This design was run with modified .lib files in place of the original ASAP7 PDK's. Gate delays, capacitances and power were changed (see the excerpt below), so these are not the results of the original ASAP7. The PDK's .lef, .gds and wire RC files are unchanged.

<file path="config.mk">
export PLATFORM = asap7
export DESIGN_NAME = rom_seg_scanner
export DESIGN_NICKNAME = d
export VERILOG_FILES = /design/src/rtl/rom_seg_scanner.sv
export SDC_FILE = /design/constraint.sdc
export NUM_CORES = 1
export LEC_CHECK = 0
export BUFFER_PORTS_ARGS = -buffer_cell BUFx4_ASAP7_75t_R
export CORE_MARGIN = 1
export CORE_UTILIZATION = 35
export CORNER = TC
export DETAILED_ROUTE_END_ITERATION = 16
export PLACE_DENSITY = 0.64
export REMOVE_ABC_BUFFERS = 1
export SKIP_CTS_REPAIR_TIMING = 1
export SKIP_LAST_GASP = 1
export SYNTH_ARGS = -nofsm -noshare
export SYNTH_HDL_FRONTEND = slang
export SYNTH_SLANG_ARGS = --single-unit
export TC_NLDM_LIB_FILES = /design/modified/asap7sc7p5t_AO_RVT_TT_nldm_211120.lib /design/modified/asap7sc7p5t_INVBUF_RVT_TT_nldm_220122.lib /design/modified/asap7sc7p5t_OA_RVT_TT_nldm_211120.lib /design/modified/asap7sc7p5t_SIMPLE_RVT_TT_nldm_211120.lib /design/modified/asap7sc7p5t_SEQ_RVT_TT_nldm_220123.lib
</file>
<file path="constraint.sdc">
# times in ps, capacitances in fF
create_clock -name clk -period 260 [get_ports clk]
set_clock_uncertainty 15 [all_clocks]
set_input_delay 39 -clock clk [delete_from_list [all_inputs] [get_ports clk]]
set_output_delay 39 -clock clk [all_outputs]
set_load 5 [all_outputs]
</file>
<file path="src/rtl/rom_seg_scanner.sv">
// Captures distinct ROM segment words into a 4-deep history buffer and
// scans them onto a 4-digit multiplexed seven-segment display.
module rom_seg_scanner #(
    parameter int PRESCALE = 4
) (
    input  logic       clk,
    input  logic       rst,
    input  logic [6:0] data_in,
    input  logic [3:0] addr_in,
    input  logic       ena,
    input  logic       clear,
    output logic [6:0] seg,
    output logic [3:0] an,
    output logic [3:0] last_addr,
    output logic [2:0] fill
);

    localparam logic [7:0] PC_MAX = 8'(PRESCALE - 1);

    logic [3:0][6:0] buf_q, buf_d;
    logic [2:0]      fill_q, fill_d;
    logic [3:0]      last_q, last_d;
    logic [7:0]      pc_q, pc_d;
    logic [1:0]      idx_q, idx_d;
    logic            cap;
    logic            wrap;

    // A repeated tag is only a duplicate if there is something to compare against.
    assign cap  = ena & ~clear & ~((fill_q != 3'd0) & (addr_in == last_q));
    assign wrap = (pc_q == PC_MAX);

    always_comb begin
        buf_d  = buf_q;
        fill_d = fill_q;
        last_d = last_q;
        if (clear) begin
            buf_d  = '0;
            fill_d = 3'd0;
            last_d = 4'd0;
        end else if (cap) begin
            buf_d  = {buf_q[2:0], data_in};
            fill_d = (fill_q == 3'd4) ? 3'd4 : fill_q + 3'd1;
            last_d = addr_in;
        end
    end

    always_comb begin
        pc_d  = wrap ? 8'd0 : pc_q + 8'd1;
        idx_d = wrap ? idx_q + 2'd1 : idx_q;
    end

    always_ff @(posedge clk) begin
        if (rst) begin
            buf_q  <= '0;
            fill_q <= 3'd0;
            last_q <= 4'd0;
            pc_q   <= 8'd0;
            idx_q  <= 2'd0;
        end else begin
            buf_q  <= buf_d;
            fill_q <= fill_d;
            last_q <= last_d;
            pc_q   <= pc_d;
            idx_q  <= idx_d;
        end
    end

    assign an        = ~(4'b0001 << idx_q);
    assign seg       = ({1'b0, idx_q} < fill_q) ? buf_q[idx_q] : 7'd0;
    assign last_addr = last_q;
    assign fill      = fill_q;

endmodule

</file>
<file path="asap7_excerpts/config.mk">
# From asap7/config.mk (excerpt)
# A value set with ?= is a default, which the design's own settings replace.
export DONT_USE_CELLS          = *x1p*_ASAP7* *xp*_ASAP7*
export DONT_USE_CELLS          += SDF* ICG*
export IO_PLACER_H             ?= M4
export IO_PLACER_V             ?= M5
export PLACE_DENSITY ?= 0.60
export MIN_ROUTING_LAYER       ?= M2
export MIN_CLK_ROUTING_LAYER   ?= M4
export MAX_ROUTING_LAYER       ?= M7
</file>
<file path="asap7_excerpts/tech.lef">
# From asap7/lef/asap7_tech_1x_201209.lef (excerpt)
LAYER M1
  TYPE ROUTING ;
  DIRECTION VERTICAL ;
  PITCH 0.036 ;
  WIDTH 0.018 ;
END M1
LAYER M2
  TYPE ROUTING ;
  DIRECTION HORIZONTAL ;
  WIDTH 0.018 ;
  PITCH 0.045 0.036 ;
END M2
LAYER M3
  TYPE ROUTING ;
  DIRECTION VERTICAL ;
  PITCH 0.036 ;
  WIDTH 0.018 ;
END M3
LAYER M4
  TYPE ROUTING ;
  DIRECTION HORIZONTAL ;
  PITCH 0.048 ;
  WIDTH 0.024 ;
END M4
LAYER M5
  TYPE ROUTING ;
  DIRECTION VERTICAL ;
  PITCH 0.048 ;
  WIDTH 0.024 ;
END M5
LAYER M6
  TYPE ROUTING ;
  DIRECTION HORIZONTAL ;
  PITCH 0.064 ;
  WIDTH 0.032 ;
END M6
LAYER M7
  TYPE ROUTING ;
  DIRECTION VERTICAL ;
  PITCH 0.064 ;
  WIDTH 0.032 ;
  TYPE ROUTING ;
  DIRECTION VERTICAL ;
END M7
# From asap7/lef/asap7sc7p5t_28_R_1x_220121a.lef (excerpt)
SITE asap7sc7p5t
  CLASS CORE ;
  SIZE 0.054 BY 0.270 ;
END asap7sc7p5t
</file>
<file path="asap7_excerpts/setRC.tcl">
# From asap7/setRC.tcl (excerpt)
# kohm/um and fF/um, for estimates until the routed wires are extracted.
set_layer_rc -layer M2 -resistance 4.62311E-02 -capacitance 1.84542E-01
set_layer_rc -layer M3 -resistance 3.63251E-02 -capacitance 1.53955E-01
set_layer_rc -layer M4 -resistance 2.03083E-02 -capacitance 1.89434E-01
set_layer_rc -layer M5 -resistance 1.93005E-02 -capacitance 1.71593E-01
set_layer_rc -layer M6 -resistance 1.18619E-02 -capacitance 1.76146E-01
set_layer_rc -layer M7 -resistance 1.25311E-02 -capacitance 1.47030E-01
set_wire_rc -signal -resistance 3.23151E-02 -capacitance 1.73323E-01
set_wire_rc -clock -resistance 5.13971E-02 -capacitance 1.44549E-01
</file>
<file path="asap7_excerpts/modified/cells.lib">
/* modified .lib: these are not the original PDK's values */
/* An excerpt, not the whole library; the values are the modified ones that the flow read. It holds,
   for a selection of cell families, the type with the most total area after synthesis (run 1). It
   also covers part of the worst setup path after layout (run 1). Some of that path's arcs have
   their delay table, with only the index points near the path's slews and loads. Where several
   tables fit an arc's edges, the slowest sets its delay; tables that set no delay on this path are
   left out. Further tables are examples, with their first few index points only. Units and nominal
   conditions, the same in each file, are given once. Everything else is left out. */
/* /design/modified/asap7sc7p5t_AO_RVT_TT_nldm_211120.lib (modified) */
library (asap7sc7p5t_AO_RVT_TT_nldm_211120) {
  delay_model : table_lookup;
  capacitive_load_unit (1,ff);
  leakage_power_unit : "1pW";
  time_unit : "1ps";
  voltage_unit : "1V";
  nom_voltage : 0.7;
  lu_table_template (delay_template_7x7_x1) {
    variable_1 : input_net_transition;
    variable_2 : total_output_net_capacitance;
  }
  power_lut_template (power_template_7x7_x1) {
    variable_1 : input_transition_time;
    variable_2 : total_output_net_capacitance;
  }
  cell (AO211x2_ASAP7_75t_R) {
    area : 0.23328;
    leakage_power () {
      value : 88.2495;
    }
    pin (Y) {
      direction : output;
      function : "(A1 * A2) + (B) + (C)";
      timing () {
        related_pin : "A1";
        timing_sense : positive_unate;
        timing_type : combinational;
        cell_rise (delay_template_7x7_x1) {
          index_1 ("5, 10, 20");
          index_2 ("1.44, 2.88");
          values ( \
            "19.5374, 22.3484", \
            "20.5289, 23.3564", \
            "22.7249, 25.536" \
          );
        }
      }
      internal_power () {
        related_pin : "C";
        when : "(!A1 * !A2 * !B)";
        rise_power (power_template_7x7_x1) {
          index_1 ("5, 10");
          index_2 ("1.44, 2.88");
          values ( \
            "0.25682, 0.270437", \
            "0.244258, 0.257495" \
          );
        }
      }
    }
    pin (A1) {
      direction : input;
      capacitance : 0.732768;
    }
    pin (A2) {
      direction : input;
      capacitance : 0.690436;
    }
    pin (B) {
      direction : input;
      capacitance : 0.664309;
    }
    pin (C) {
      direction : input;
      capacitance : 0.696494;
    }
  }
}
/* /design/modified/asap7sc7p5t_INVBUF_RVT_TT_nldm_220122.lib (modified) */
library (asap7sc7p5t_INVBUF_RVT_TT_nldm_211120) {
  lu_table_template (delay_template_7x7_x1) {
    variable_1 : input_net_transition;
    variable_2 : total_output_net_capacitance;
  }
  cell (BUFx2_ASAP7_75t_R) {
    area : 0.0729;
    leakage_power () {
      value : 76.3986;
    }
    pin (Y) {
      direction : output;
      function : "A";
    }
    pin (A) {
      direction : input;
      capacitance : 0.480851;
    }
  }
  cell (BUFx4_ASAP7_75t_R) {
    area : 0.10206;
    pin (Y) {
      direction : output;
      function : "A";
      timing () {
        related_pin : "A";
        timing_sense : positive_unate;
        timing_type : combinational;
        cell_fall (delay_template_7x7_x1) {
          index_1 ("5, 10, 20");
          index_2 ("2.88, 5.76");
          values ( \
            "25.4473, 28.9843", \
            "27.0573, 30.5737", \
            "30.5283, 34.0569" \
          );
        }
      }
    }
    pin (A) {
      direction : input;
      capacitance : 0.484876;
    }
  }
  cell (BUFx6f_ASAP7_75t_R) {
    area : 0.1458;
    pin (Y) {
      direction : output;
      function : "A";
      timing () {
        related_pin : "A";
        timing_sense : positive_unate;
        timing_type : combinational;
        cell_rise (delay_template_7x7_x1) {
          index_1 ("20, 40");
          index_2 ("11.52, 23.04, 46.08");
          values ( \
            "25.5819, 33.2832, 48.263", \
            "30.5339, 38.2737, 53.2856" \
          );
        }
      }
    }
    pin (A) {
      direction : input;
      capacitance : 1.08258;
    }
  }
  cell (INVx1_ASAP7_75t_R) {
    area : 0.04374;
    leakage_power () {
      value : 27.1142;
    }
    pin (Y) {
      direction : output;
      function : "!A";
      timing () {
        related_pin : "A";
        timing_sense : negative_unate;
        timing_type : combinational;
        cell_rise (delay_template_7x7_x1) {
          index_1 ("5, 10, 20");
          index_2 ("0.72, 1.44");
          values ( \
            "4.62779, 6.59364", \
            "5.82857, 7.78265", \
            "7.76744, 10.23" \
          );
        }
      }
    }
    pin (A) {
      direction : input;
      capacitance : 0.564134;
    }
  }
}
/* /design/modified/asap7sc7p5t_OA_RVT_TT_nldm_211120.lib (modified) */
library (asap7sc7p5t_OA_RVT_TT_nldm_211120) {
  lu_table_template (delay_template_7x7_x1) {
    variable_1 : input_net_transition;
    variable_2 : total_output_net_capacitance;
  }
  power_lut_template (power_template_7x7_x1) {
    variable_1 : input_transition_time;
    variable_2 : total_output_net_capacitance;
  }
  cell (OA211x2_ASAP7_75t_R) {
    area : 0.11664;
    leakage_power () {
      value : 61.7939;
    }
    pin (Y) {
      direction : output;
      function : "(A1 * B * C) + (A2 * B * C)";
      timing () {
        related_pin : "B";
        timing_sense : positive_unate;
        timing_type : combinational;
        when : "(A1 * A2 * C)";
        cell_fall (delay_template_7x7_x1) {
          index_1 ("5, 10, 20");
          index_2 ("1.44, 2.88, 5.76");
          values ( \
            "32.2828, 35.9712, 41.885", \
            "33.8886, 37.6079, 43.4868", \
            "36.9249, 40.6263, 46.5451" \
          );
        }
      }
      internal_power () {
        related_pin : "C";
        when : "(!A1 * A2 * B)";
        rise_power (power_template_7x7_x1) {
          index_1 ("5, 10, 20");
          index_2 ("1.44, 2.88, 5.76");
          values ( \
            "0.167855, 0.173368, 0.180413", \
            "0.166097, 0.171735, 0.179263", \
            "0.164845, 0.17005, 0.177126" \
          );
        }
      }
    }
    pin (A1) {
      direction : input;
      capacitance : 0.463687;
    }
    pin (A2) {
      direction : input;
      capacitance : 0.491063;
    }
    pin (B) {
      direction : input;
      capacitance : 0.374121;
    }
    pin (C) {
      direction : input;
      capacitance : 0.384231;
    }
  }
  cell (OA21x2_ASAP7_75t_R) {
    area : 0.10206;
    pin (Y) {
      direction : output;
      function : "(A1 * B) + (A2 * B)";
      timing () {
        related_pin : "A2";
        timing_sense : positive_unate;
        timing_type : combinational;
        cell_fall (delay_template_7x7_x1) {
          index_1 ("10, 20, 40");
          index_2 ("1.44, 2.88");
          values ( \
            "23.1038, 26.2911", \
            "26.0023, 29.1885", \
            "31.5394, 34.744" \
          );
        }
      }
    }
    pin (A1) {
      direction : input;
      capacitance : 0.52695;
    }
    pin (A2) {
      direction : input;
      capacitance : 0.555646;
    }
    pin (B) {
      direction : input;
      capacitance : 0.544021;
    }
  }
}
/* /design/modified/asap7sc7p5t_SIMPLE_RVT_TT_nldm_211120.lib (modified) */
library (asap7sc7p5t_SIMPLE_RVT_TT_nldm_211120) {
  lu_table_template (delay_template_7x7_x1) {
    variable_1 : input_net_transition;
    variable_2 : total_output_net_capacitance;
  }
  cell (AND4x1_ASAP7_75t_R) {
    area : 0.10206;
    leakage_power () {
      value : 33.166;
    }
    pin (Y) {
      direction : output;
      function : "(A * B * C * D)";
      timing () {
        related_pin : "A";
        timing_sense : positive_unate;
        timing_type : combinational;
        cell_rise (delay_template_7x7_x1) {
          index_1 ("5, 10");
          index_2 ("0.72, 1.44, 2.88");
          values ( \
            "20.6046, 23.832, 29.2933", \
            "21.4878, 24.7427, 30.1638" \
          );
        }
      }
    }
    pin (A) {
      direction : input;
      capacitance : 0.46975;
    }
    pin (B) {
      direction : input;
      capacitance : 0.436492;
    }
    pin (C) {
      direction : input;
      capacitance : 0.43395;
    }
    pin (D) {
      direction : input;
      capacitance : 0.448545;
    }
  }
  cell (NAND2x1_ASAP7_75t_R) {
    area : 0.08748;
    leakage_power () {
      value : 33.7571;
    }
    pin (Y) {
      direction : output;
      function : "(!A) + (!B)";
      timing () {
        related_pin : "B";
        timing_sense : negative_unate;
        timing_type : combinational;
        cell_fall (delay_template_7x7_x1) {
          index_1 ("20, 40");
          index_2 ("0.72, 1.44");
          values ( \
            "11.3395, 14.5508", \
            "14.3231, 18.7581" \
          );
        }
      }
    }
    pin (A) {
      direction : input;
      capacitance : 0.782245;
    }
    pin (B) {
      direction : input;
      capacitance : 0.782361;
    }
  }
  cell (NOR2x1_ASAP7_75t_R) {
    area : 0.08748;
    leakage_power () {
      value : 55.8027;
    }
    pin (Y) {
      direction : output;
      function : "(!A * !B)";
      timing () {
        related_pin : "A";
        timing_sense : negative_unate;
        timing_type : combinational;
        cell_rise (delay_template_7x7_x1) {
          index_1 ("5, 10, 20");
          index_2 ("0.72, 1.44, 2.88");
          values ( \
            "8.26157, 10.759, 15.6791", \
            "9.60001, 12.1172, 17.0628", \
            "11.7251, 14.526, 19.4982" \
          );
        }
      }
    }
    pin (A) {
      direction : input;
      capacitance : 0.75102;
    }
    pin (B) {
      direction : input;
      capacitance : 0.762885;
    }
  }
  cell (OR4x1_ASAP7_75t_R) {
    area : 0.10206;
    leakage_power () {
      value : 44.4134;
    }
    pin (Y) {
      direction : output;
      function : "(A) + (B) + (C) + (D)";
      timing () {
        related_pin : "A";
        timing_sense : positive_unate;
        timing_type : combinational;
        cell_rise (delay_template_7x7_x1) {
          index_1 ("5, 10");
          index_2 ("0.72, 1.44, 2.88");
          values ( \
            "14.1713, 17.3903, 23.5045", \
            "15.951, 19.1547, 25.2746" \
          );
        }
      }
    }
    pin (A) {
      direction : input;
      capacitance : 0.470978;
    }
    pin (B) {
      direction : input;
      capacitance : 0.435965;
    }
    pin (C) {
      direction : input;
      capacitance : 0.432744;
    }
    pin (D) {
      direction : input;
      capacitance : 0.448113;
    }
  }
  cell (XOR2x2_ASAP7_75t_R) {
    area : 0.16038;
    leakage_power () {
      value : 112.469;
    }
    pin (Y) {
      direction : output;
      function : "(A * !B) + (!A * B)";
      timing () {
        related_pin : "A";
        timing_sense : positive_unate;
        timing_type : combinational;
        when : "!B";
        cell_rise (delay_template_7x7_x1) {
          index_1 ("5, 10, 20");
          index_2 ("1.44, 2.88");
          values ( \
            "18.5898, 21.7426", \
            "19.5633, 22.7139", \
            "21.3684, 24.5043" \
          );
        }
      }
    }
    pin (A) {
      direction : input;
      capacitance : 0.976087;
    }
    pin (B) {
      direction : input;
      capacitance : 1.03035;
    }
  }
}
/* /design/modified/asap7sc7p5t_SEQ_RVT_TT_nldm_220123.lib (modified) */
library (asap7sc7p5t_SEQ_RVT_TT_nldm_220123) {
  lu_table_template (delay_template_7x7) {
    variable_1 : input_net_transition;
    variable_2 : total_output_net_capacitance;
  }
  power_lut_template (passive_power_template_7x1) {
    variable_1 : input_transition_time;
  }
  cell (DFFHQNx1_ASAP7_75t_R) {
    area : 0.2916;
    leakage_power () {
      value : 144.734;
    }
    pin (QN) {
      direction : output;
      function : "IQN";
      timing () {
        related_pin : "CLK";
        timing_sense : non_unate;
        timing_type : rising_edge;
        cell_rise (delay_template_7x7) {
          index_1 ("10, 20, 40");
          index_2 ("1.44, 2.88");
          values ( \
            "69.0017, 79.2419", \
            "73.2067, 83.4457", \
            "80.1766, 90.4229" \
          );
        }
      }
    }
    pin (CLK) {
      direction : input;
      capacitance : 0.512715;
      internal_power () {
        when : "(!D * !QN)";
        fall_power (passive_power_template_7x1) {
          index_1 ("5, 10");
          values ( \
            "0.608267, 0.604629" \
          );
        }
      }
    }
    pin (D) {
      direction : input;
      capacitance : 0.603528;
    }
    ff (IQN,IQNN) {
      clocked_on : "CLK";
      next_state : "!D";
    }
  }
}
</file>
The following results are with the modified .lib, not the original.
Use of the excerpt's cells after synthesis (run 1)
{"cell_type": "DFFHQNx1", "count": 45, "area_um2": 13.122}
{"cell_type": "AO211x2", "count": 29, "area_um2": 6.765}
{"cell_type": "OA211x2", "count": 48, "area_um2": 5.599}
{"cell_type": "BUFx2", "count": 36, "area_um2": 2.624}
{"cell_type": "BUFx6f", "count": 13, "area_um2": 1.895}
{"cell_type": "NAND2x1", "count": 21, "area_um2": 1.837}
{"cell_type": "INVx1", "count": 41, "area_um2": 1.793}
{"cell_type": "XOR2x2", "count": 7, "area_um2": 1.123}
{"cell_type": "OA21x2", "count": 9, "area_um2": 0.919}
{"cell_type": "AND4x1", "count": 7, "area_um2": 0.714}
{"cell_type": "OR4x1", "count": 5, "area_um2": 0.510}
{"cell_type": "NOR2x1", "count": 4, "area_um2": 0.350}
{"cell_type": "types not in the excerpt (15)", "count": 41, "area_um2": 4.622}
{"cell_type": "total", "count": 306, "area_um2": 41.874}

Worst setup path after layout (run 1), arc by arc
Extracted parasitics: loads include the wires, and delays are computed at the effective capacitance, not at the whole load.
{"block": "layout_launch", "kind": "reg-to-output", "launch_clk_at_ps": 56.2}
{"cell_type": "DFFHQNx1", "arc": "CLK -> QN", "edges": "rise -> rise", "input_wire_delay_ps": 0.0, "input_slew_ps": 28.8, "fanout": 2, "load_cap_fF": 1.73, "arc_delay_ps": 78.4, "out_arrival_ps": 134.6}
{"cell_type": "BUFx6f", "arc": "A -> Y", "edges": "rise -> rise", "input_wire_delay_ps": 0.1, "input_slew_ps": 35.3, "fanout": 22, "load_cap_fF": 15.97, "arc_delay_ps": 30.1, "out_arrival_ps": 164.7}
{"cell_type": "NAND2x1", "arc": "B -> Y", "edges": "rise -> fall", "input_wire_delay_ps": 5.4, "input_slew_ps": 33.9, "fanout": 1, "load_cap_fF": 0.52, "arc_delay_ps": 12.3, "out_arrival_ps": 182.5}
{"cell_type": "OA211x2", "arc": "B -> Y", "edges": "fall -> fall", "input_wire_delay_ps": 0.0, "input_slew_ps": 13.7, "fanout": 1, "load_cap_fF": 0.63, "arc_delay_ps": 32.9, "out_arrival_ps": 215.4}
{"cell_type": "OA21x2", "arc": "A2 -> Y", "edges": "fall -> fall", "input_wire_delay_ps": 0.0, "input_slew_ps": 11.7, "fanout": 1, "load_cap_fF": 1.23, "arc_delay_ps": 23.1, "out_arrival_ps": 238.5}
{"cell_type": "BUFx4", "arc": "A -> Y", "edges": "fall -> fall", "input_wire_delay_ps": 0.2, "input_slew_ps": 9.7, "fanout": 1, "load_cap_fF": 5.23, "arc_delay_ps": 29.6, "out_arrival_ps": 268.3}
{"block": "layout_path_end", "t_arrival_ps": 268.8, "t_required_ps": 206.0, "slack_ps": -62.8}

The following results are with the modified .lib, not the original.
==> results of run 1 <==
[routing by layer]
| metal | part of all wire [%] | track usage [%] | vias up | routed length (um) |
|---|---|---|---|---|
| M6 | 0 | 0 | 0 | 0 |
| M1 | - | - | 1062 | - |
| M7 | 0 | 0 | - | 0 |
| M5 | 2.7 | 1.68 | 0 | 19 |
| M4 | 5.7 | 1.82 | 21 | 40 |
| M2 | 42 | 12.0 | 1403 | 297 |
| M3 | 49 | 10.6 | 93 | 343 |
[Yosys cell counts, types with 2 or more instances]
cell      number  area [um^2]
BUFx12f        2        0.525
AND3x1         6        0.525
AND4x1         7        0.714
OR4x1          5        0.510
NAND2x1       21         1.84
AO21x1         5        0.437
XOR2x2         7         1.12
AOI21x1        2        0.233
DFFHQNx1      45         13.1
OAI21x1        2        0.233
BUFx3          4        0.350
AO211x2       29         6.77
NOR2x1         4        0.350
OA211x2       48         5.60
AND2x2         7        0.612
BUFx2         36         2.62
NAND3x1        2        0.321
INVx1         41         1.79
OA21x2         9        0.919
BUFx6f        13         1.90
AND5x1         4        0.467
OR3x1          2        0.175
[path summary, 6_finish.rpt]
kind                to  startpoint  slack [ps]  depth (start not counted)
min            pc_q[7]         rst           5                          4
min reg2reg    pc_q[6]     pc_q[6]          61                          2
max             seg[4]    idx_q[0]         -63                          5
max reg2reg  buf_q[19]     fill[1]          -6                          6
[final cells by class]
type	count	area, um^2	share of cell area [%]
Sequential cell	45	13.1	28.6
Clock buffer	5	0.510	1.11
Clock inverter	3	0.496	1.08
Tap cell	80	2.33	5.08
Inverter	41	1.79	3.91
Multi-Input combinational cell	165	21.6	47.0
Timing Repair Buffer	59	6.09	13.3
[stage by stage]
step,hold WS [ps],cell area [um^2],utilization (%),worst slack [ps],power (W)
2_1_floorplan,31.0,36.5,-,-60.7,0.000300
3_3_place_gp,56.4,44.4,37.7,6.02,0.000332
3_5_place_dp,57.3,44.4,37.7,5.14,0.000333
4_1_cts,-11.3,45.4,38.6,-63.7,0.000462
5_1_grt,3.06,45.9,39.0,-72.6,0.000474
6_report,4.53,45.9,39.0,-62.8,0.000462
[flip-flops by register name, indices dropped and copies added, names as in the netlist]
name	cells
buf_q	28
fill	3
idx_q	2
last_addr	4
pc_q	8
[power by group through the flow]
stage	combinational (W)	clock (W)	sequential, W
after floorplan	0.0000597	0	0.000241
after global placement	0.0000946	0	0.000237
after detailed placement	0.0000955	0	0.000238
after CTS	0.0000957	0.000138	0.000228
after global routing	0.000102	0.000144	0.000228
final	0.0000975	0.000136	0.000228
[worst max-delay path: cells and delay by family, from the launching register on]
kind / cells / cell delay [ps]
compound gates: 2 / 56
buf+inv: 2 / 60
flops: 1 / 78
simple gates: 1 / 12
[cells in the final DEF (no fill, tap or decap), types with 2 or more instances in the layout]
cell type and n:
AND5x1 4, DFFHQNx1 45, BUFx6f 9, AO21x1 5
OA211x2 48, OR4x1 5, INVx1 41, AOI21x1 2
AND3x1 6, AND4x1 7, OR3x1 2, NAND3x1 2
BUFx4 35, BUFx2 4, NAND2x1 21, OAI21x1 2
BUFx3 15, NOR2x1 4, AND2x2 7, OA21x2 9
XOR2x2 7, AO211x2 29
[kinds of logic (layout without fill, tap and decap cells)]
kind of cell	after synthesis	count (layout)	share of synthesized area (%)
AND/OR/NAND/NOR	62	62	14.6
AO/OA/AOI/OAI	95	95	33.9
XOR/XNOR	8	8	3.06
buffers and inverters	96	108	17.2
flip-flops	45	45	31.3
==> run summary, run 1 <==
CP Cell Sequence = BUFx6f, NAND2x1, OA211x2, OA21x2, BUFx4
Synthesized area = 41.9 um^2
Endpoints failing setup = 39
Num rows = 40
Max-cap viol count = 0
Avg Synthesized Cell Area = 0.137 um^2
PnR worst setup slack = -62.8 ps
NetSw = 0.000123 W
WL/cell = 1.76 um
Master of the slowest instance on the critical path = DFFHQNx1
Nets = 332
Gr usage total = 5.35%
Drt pass-1 iters = 3
Synth Flop Type = DFFHQNx1
Max-slew violation count = 0
Antenna diodes = 0
Drt via density = 6.48
Minimum clock period = 323 ps
GR Overflow Total = 0
Worst hold path type = in2reg
Clock Tree Root = BUFx4
Die Height = 12.9 um
CP Class = reg2out
Clk sinks = 45
Cells after Synth = 306
Achievable Freq = 3100 MHz
Setup repair after global routing missed its margin = yes
Run status = finished, violations left
Share of layout cells above drive strength 1 = 54.1%
Final Cycle Share = 124%
Final hold violations = 0
VDD IR max = 0.00306 V
Distinct cell type count after synthesis = 27
Register share of total power = 49.4%
Initial core utilization = 35.5%
CP required = 206 ps
Fillers = 555
Switching Share = 26.7%
I/O Buffers = 32
# DRC = 0
Vias in the first global route = 2521
Arr. time, crit path = 269 ps
Area grow syn2layout = 9.64%
Final Non-Filler Cells = 398
Share of flip-flops with an asynchronous set or reset = 0%
Routed Antenna Nets = 0
Worst Tran Pin Value = 73.6 ps
Routability Congestion = 0.509
Seq/Total Area, Yosys = 31.3%
Leak = 22.3 nW
TritonCTS clock tree = built
Crit. End Element = primary output
Clock Power Share = 29.5%
Drt total wl = 700 um
Failing checks = setup timing
Die area = 167 um^2
Synthesis Warnings = 1
Clk slew on worst S/H paths = 29 ps
Combinational power share = 21.1%
Relative slew margins = 77.0%
#FFs+latches synth = 45
First-pass GRT wire length = 1.18 mm
Largest net degree at the start of global routing = 29
Num CTS Buffers = 5
Worst path max stage delay = 78 ps
Worst skew pair latency = 57 ps
Post-Route Setup TNS = -578 ps
Crit start category = flop
Ports = 33
H-Tree Level Count = 2
Core area = 118 um^2
P_int = 0.000339 W
CTS Buffer Depth = 2
Crit Path Max Fanout = 22
Post-DP HPWL = 499 um
Pwr per Cell Area = 10100 nW/um^2
Iter 0 DRT Violations = 88
Placed insts = 385
Via count = 2579
Die width = 12.9 um
(Power assumes the default switching activity.)
==> run 2: changes to the inputs <==
--- a/config.mk
+++ b/config.mk
@@ -11,6 +11,7 @@
 export CORNER = TC
 export DETAILED_ROUTE_END_ITERATION = 16
 export PLACE_DENSITY = 0.64
+export RECOVER_POWER = 50
 export REMOVE_ABC_BUFFERS = 1
 export SKIP_CTS_REPAIR_TIMING = 1
 export SKIP_LAST_GASP = 1
The following results are with the modified .lib, not the original.
==> run 2 against run 1 <==
Effect of this change: the flow still finishes with violations (setup timing); clock power hardly changed; count of clock-buffer cells in the layout did not move; maximum frequency about the same; sequential share of layout area is essentially flat; flip-flop and latch count unchanged; non-clock buffer count stayed put.
==> run summary, run 2 (synthesized netlist as in run 1, its figures left out) <==
Run status = finished, violations left
Failing checks = setup timing
Ports = 33 (unchanged)
Clock Tree Root = BUFx4
CP required = 206 ps (about the same)
Max FFs per register = 28 (unchanged)
TritonCTS clock tree = built
WL/cell = 1.75 um (-0.29%)
RR Startpoint = fill[1]
Routability Congestion = 0.509 (unchanged)
Largest net degree at the start of global routing = 29 (unchanged)
PnR worst setup slack = -62.9 ps (-0.0766 ps)
Via count = 2569 (-0.39%)
Share of layout cells above drive strength 1 = 54.1% (unchanged)
Die width = 12.9 um (unchanged)
Commonest non-fill, non-tap cells in the layout = 48 x OA211x2, 45 x DFFHQNx1, 41 x INVx1
Post-DP HPWL = 499 um (unchanged)
Pwr per Cell Area = 10100 nW/um^2 (about the same)
Leak = 22.3 nW (-0.27%)
Core area = 118 um^2 (unchanged)
VDD IR max = 0.00304 V (-0.58%)
Worst path max stage delay = 78 ps (about the same)
Crit. End Element = primary output
Arr. time, crit path = 269 ps (about the same)
CP Cell Sequence = BUFx6f, NAND2x1, OA211x2, OA21x2, BUFx4
Drt pass-1 iters = 3 (unchanged)
GR Overflow Total = 0 (unchanged)
Initial core utilization = 35.5% (unchanged)
Setup repair after global routing missed its margin = yes
H-Tree Level Count = 2 (unchanged)
Master of the slowest instance on the critical path = DFFHQNx1
FF-to-FF End = buf_q[19]
Drt total wl = 698 um (-0.29%)
Final Cycle Share = 124% (about the same)
Num CTS Buffers = 5 (unchanged)
Minimum clock period = 323 ps (+0.0766 ps)
Iter 0 DRT Violations = 94 (+6.8%)
Largest delay share family, worst path = flip-flops
Hold_ws = 4.32 ps (-0.215 ps)
Worst skew pair latency = 57 ps (about the same)
Crit Path Max Fanout = 22 (unchanged)
Setup slack at placement = 5.14 ps (unchanged)
Crit start category = flop
Clk sinks = 45 (unchanged)
Min-delay src = rst
Relative slew margins = 77.0% (about the same)
Most common cell after layout, fill and taps aside = OA211x2
Antenna diodes = 0 (unchanged)
Worst hold path type = in2reg
Achievable Freq = 3100 MHz (about the same)
Post-Route Setup TNS = -567 ps (+11.2 ps)
# DRC = 0 (unchanged)
CTS Buffer Depth = 2 (unchanged)
Vias in the first global route = 2521 (unchanged)
Reg2reg path depth = 6 (unchanged)
Max-cap viol count = 0 (unchanged)
Endpoints failing setup = 38 (-2.6%)
Routed Antenna Nets = 0 (unchanged)
Num rows = 40 (unchanged)
Final hold violations = 0 (unchanged)
First-pass GRT wire length = 1.18 mm (unchanged)
Largest register by flop count = buf_q
Hold EP = pc_q[7]
I/O Buffers = 32 (unchanged)
Area grow syn2layout = 9.57% (about the same)
Gr usage total = 5.35% (unchanged)
Max-slew violation count = 0 (unchanged)
CP Class = reg2out
Worst Tran Pin Value = 73.5 ps (-0.0544 ps)
Fillers = 557 (+0.36%)
Drt via density = 6.45 (-0.39%)
Crit path buffers/inverters = 2 (unchanged)
Clk slew on worst S/H paths = 29 ps (about the same)
Die Height = 12.9 um (unchanged)
WHS Path Cells = 4 (unchanged)
Nets = 332 (unchanged)
R2R setup slack = -5 ps (about the same)
Die area = 167 um^2 (unchanged)
[run 2: cell types whose count changed in the layout (fill, tap and decap cells not counted)]
cell / delta
BUFx2: +2
BUFx3: -2
[run 2: cell type report]
cell class / count / area, um^2 / area share (%)
Sequential cell: 45 / 13.1 / 28.6
Multi-Input combinational cell: 165 / 21.6 / 47.0
Clock buffer: 5 / 0.510 / 1.11
Clock inverter: 3 / 0.496 / 1.08
Inverter: 41 / 1.79 / 3.91
Tap cell: 80 / 2.33 / 5.08
Timing Repair Buffer: 59 / 6.07 / 13.2
[run 2: per-stage QoR]
step	total power [W]	instances	area, um^2	util (%)
after floorplan	0.000300	251	36.5	-
after global placement	0.000332	385	44.4	37.7
after detailed placement	0.000333	385	44.4	37.7
after CTS	0.000462	393	45.4	38.6
after global routing	0.000474	398	45.9	38.9
final	0.000462	398	45.9	38.9
[run 2: power by group]
group / total [W] / switching, W / internal (W)
logic: 0.0000973 / 0.0000408 / 0.0000564
registers: 0.000228 / 0.00000342 / 0.000225
clock network: 0.000137 / 0.0000791 / 0.0000574
[run 2: worst max path at each step]
stage | from | end | slack [ps] | depth (start not counted)
2_1_floorplan | idx_q[0] | seg[5] | -61 | 3
3_3_place_gp | idx_q[0] | seg[5] | 6 | 5
3_5_place_dp | idx_q[0] | seg[5] | 5 | 5
4_1_cts | idx_q[0] | seg[5] | -64 | 5
5_1_grt | idx_q[0] | seg[4] | -73 | 5
6_report | idx_q[0] | seg[4] | -63 | 5
[run 2: layer usage]
layer	wire length, um	track usage, %	vias to the layer above
M4	40	1.82	21
M6	0	0	0
M5	19	1.68	0
M1	-	-	1062
M7	0	0	-
M2	296	12.0	1397
M3	342	10.6	89
[run 2: worst min-delay path, stage by stage]
cell and delay [ps]:
BUFx2 13, BUFx4 22, INVx1 10, AND2x4 16
==> run 3: changes to the inputs <==
--- a/config.mk
+++ b/config.mk
@@ -10,6 +10,7 @@
 export CORE_UTILIZATION = 35
 export CORNER = TC
 export DETAILED_ROUTE_END_ITERATION = 16
+export GPL_ROUTABILITY_DRIVEN = 1
 export PLACE_DENSITY = 0.64
 export RECOVER_POWER = 50
 export REMOVE_ABC_BUFFERS = 1
==> constraint.sdc (replaced) <==
# times in ps, capacitances in fF
create_clock -name clk -period 270 [get_ports clk]
set_clock_uncertainty 15 [all_clocks]
set_input_delay 40.5 -clock clk [delete_from_list [all_inputs] [get_ports clk]]
set_output_delay 40.5 -clock clk [all_outputs]
set_load 5 [all_outputs]
The following results are with the modified .lib, not the original.
==> run 3 against run 2 <==
Effect of this change: the flow still finishes with violations (setup timing); first-iteration DRC count is 41% lower; clock power is 26% higher; critical path type unchanged; global-route usage is 0.33 points lower; critical endpoint is now seg[2]; power is 7.6% higher.
==> run summary, run 3 (synthesized netlist as in run 1, its figures left out) <==
# DRC = 0 (unchanged)
Worst hold path type = in2reg
Num rows = 40 (unchanged)
Routed Antenna Nets = 0 (unchanged)
Routability Congestion = 0.510 (about the same)
Iter 0 DRT Violations = 55 (-41%)
Vias in the first global route = 2473 (-1.9%)
Antenna diodes = 0 (unchanged)
Max FFs per register = 28 (unchanged)
Largest net degree at the start of global routing = 36 (+24%)
Final Cycle Share = 117%
Most common cell after layout, fill and taps aside = OA211x2
Die Height = 12.9 um (unchanged)
First-pass GRT wire length = 1.11 mm (-5.7%)
Master of the slowest instance on the critical path = DFFHQNx1
Arr. time, crit path = 262 ps (-7 ps)
Setup repair after global routing missed its margin = yes
Crit. End Element = primary output
GR Overflow Total = 0 (unchanged)
Clock Tree Root = BUFx4
Max-slew violation count = 0 (unchanged)
VDD IR max = 0.00355 V (+17%)
I/O Buffers = 32 (unchanged)
Worst skew pair latency = 55 ps (about the same)
H-Tree Level Count = 2 (unchanged)
Relative slew margins = 75.2% (-1.8 points)
Num CTS Buffers = 5 (unchanged)
Worst path max stage delay = 72 ps (-6 ps)
Gr usage total = 5.02% (-0.33 points)
Crit start category = flop
Share of layout cells above drive strength 1 = 57.2% (+3.1 points)
Failing checks = setup timing
Crit path buffers/inverters = 3 (+1)
Worst Tran Pin Value = 79.4 ps (+5.91 ps)
Drt pass-1 iters = 3 (unchanged)
Minimum clock period = 317 ps
CP Class = reg2out
Die width = 12.9 um (unchanged)
Clk slew on worst S/H paths = 26 ps (-3 ps)
Max-cap viol count = 0 (unchanged)
Achievable Freq = 3150 MHz
Drt via density = 6.65 (+3.0%)
Ports = 33 (unchanged)
Leak = 25.4 nW (+14%)
Run status = finished, violations left
Commonest non-fill, non-tap cells in the layout = 48 x OA211x2, 45 x DFFHQNx1, 40 x INVx1
Final Non-Filler Cells = 407 (+2.3%)
Post-DP HPWL = 463 um (-7.1%)
Via count = 2705 (+5.3%)
Crit Path Max Fanout = 5 (-77%)
Initial core utilization = 35.5% (unchanged)
Clk sinks = 45 (unchanged)
Most used cell, CP = BUFx6f
Nets = 341 (+2.7%)
PnR worst setup slack = -47.0 ps (+15.9 ps)
CP required = 215 ps (+9 ps)
Core area = 118 um^2 (unchanged)
CP Cell Sequence = BUFx6f, BUFx6f, NAND2x1, OA211x2, OA21x2, BUFx6f
TritonCTS clock tree = built
Largest delay share family, worst path = flip-flops
Endpoints failing setup = 9 (-76%)
Final hold violations = 0 (unchanged)
WL/cell = 1.82 um (+3.5%)
Placed insts = 379 (-1.6%)
Area grow syn2layout = 15.0%
Utilization after layout = 40.9% (+1.9 points)
Pwr per Cell Area = 10300 nW/um^2 (+2.6%)
Fillers = 544 (-2.3%)
Die area = 167 um^2 (unchanged)
Drt total wl = 739 um (+5.9%)
Largest register by flop count = buf_q
CTS Buffer Depth = 2 (unchanged)
## run 3: power breakdown
part	leakage [nW]	switching, W	internal, W	total (W)
clock network	0.802	0.0000670	0.000105	0.000172
logic	18.3	0.0000427	0.0000632	0.000106
registers	6.27	0.00000300	0.000216	0.000219
## run 3: final cells by class
class / count / area [um^2] / area share, %
multi-input cells: 166 / 22.1 / 45.9
flip-flops and latches: 45 / 13.1 / 27.3
repair buffers: 67 / 7.71 / 16.0
well taps: 80 / 2.33 / 4.85
inverters: 41 / 1.81 / 3.76
clock buffers: 8 / 1.08 / 2.24
## run 3: path summary, 6_finish.rpt
check           start            to  slack [ps]  cells past startpoint
max          idx_q[0]        seg[2]         -47                      6
min               ena  last_addr[3]           4                      2
max reg2reg   fill[0]     buf_q[23]          10                      7
min reg2reg   pc_q[6]       pc_q[6]          62                      2
## run 3: metal layers
layer | wire [um] | part of all wire, % | track usage (%) | vias up
M1 | - | - | - | 1081
M2 | 302 | 41 | 11.4 | 1473
M3 | 364 | 49 | 10.1 | 131
M4 | 55 | 7.4 | 1.46 | 20
M5 | 17 | 2.3 | 1.51 | 0
M6 | 0 | 0 | 0 | 0
M7 | 0 | 0 | 0 | -
## run 3: per-stage QoR
stage          setup slack [ps]  cell area (um^2)  power (W)  setup TNS, ps  hold WS [ps]
3_5_place_dp               7.45              43.7   0.000318              0          58.8
3_3_place_gp               9.61              43.7   0.000317              0          57.9
2_1_floorplan             -52.2              36.5   0.000289           -660          32.5
5_1_grt                   -53.3              48.1   0.000509           -425          1.35
4_1_cts                   -56.3              44.8   0.000482           -416         -6.84
6_report                  -47.0              48.1   0.000497           -351          3.55
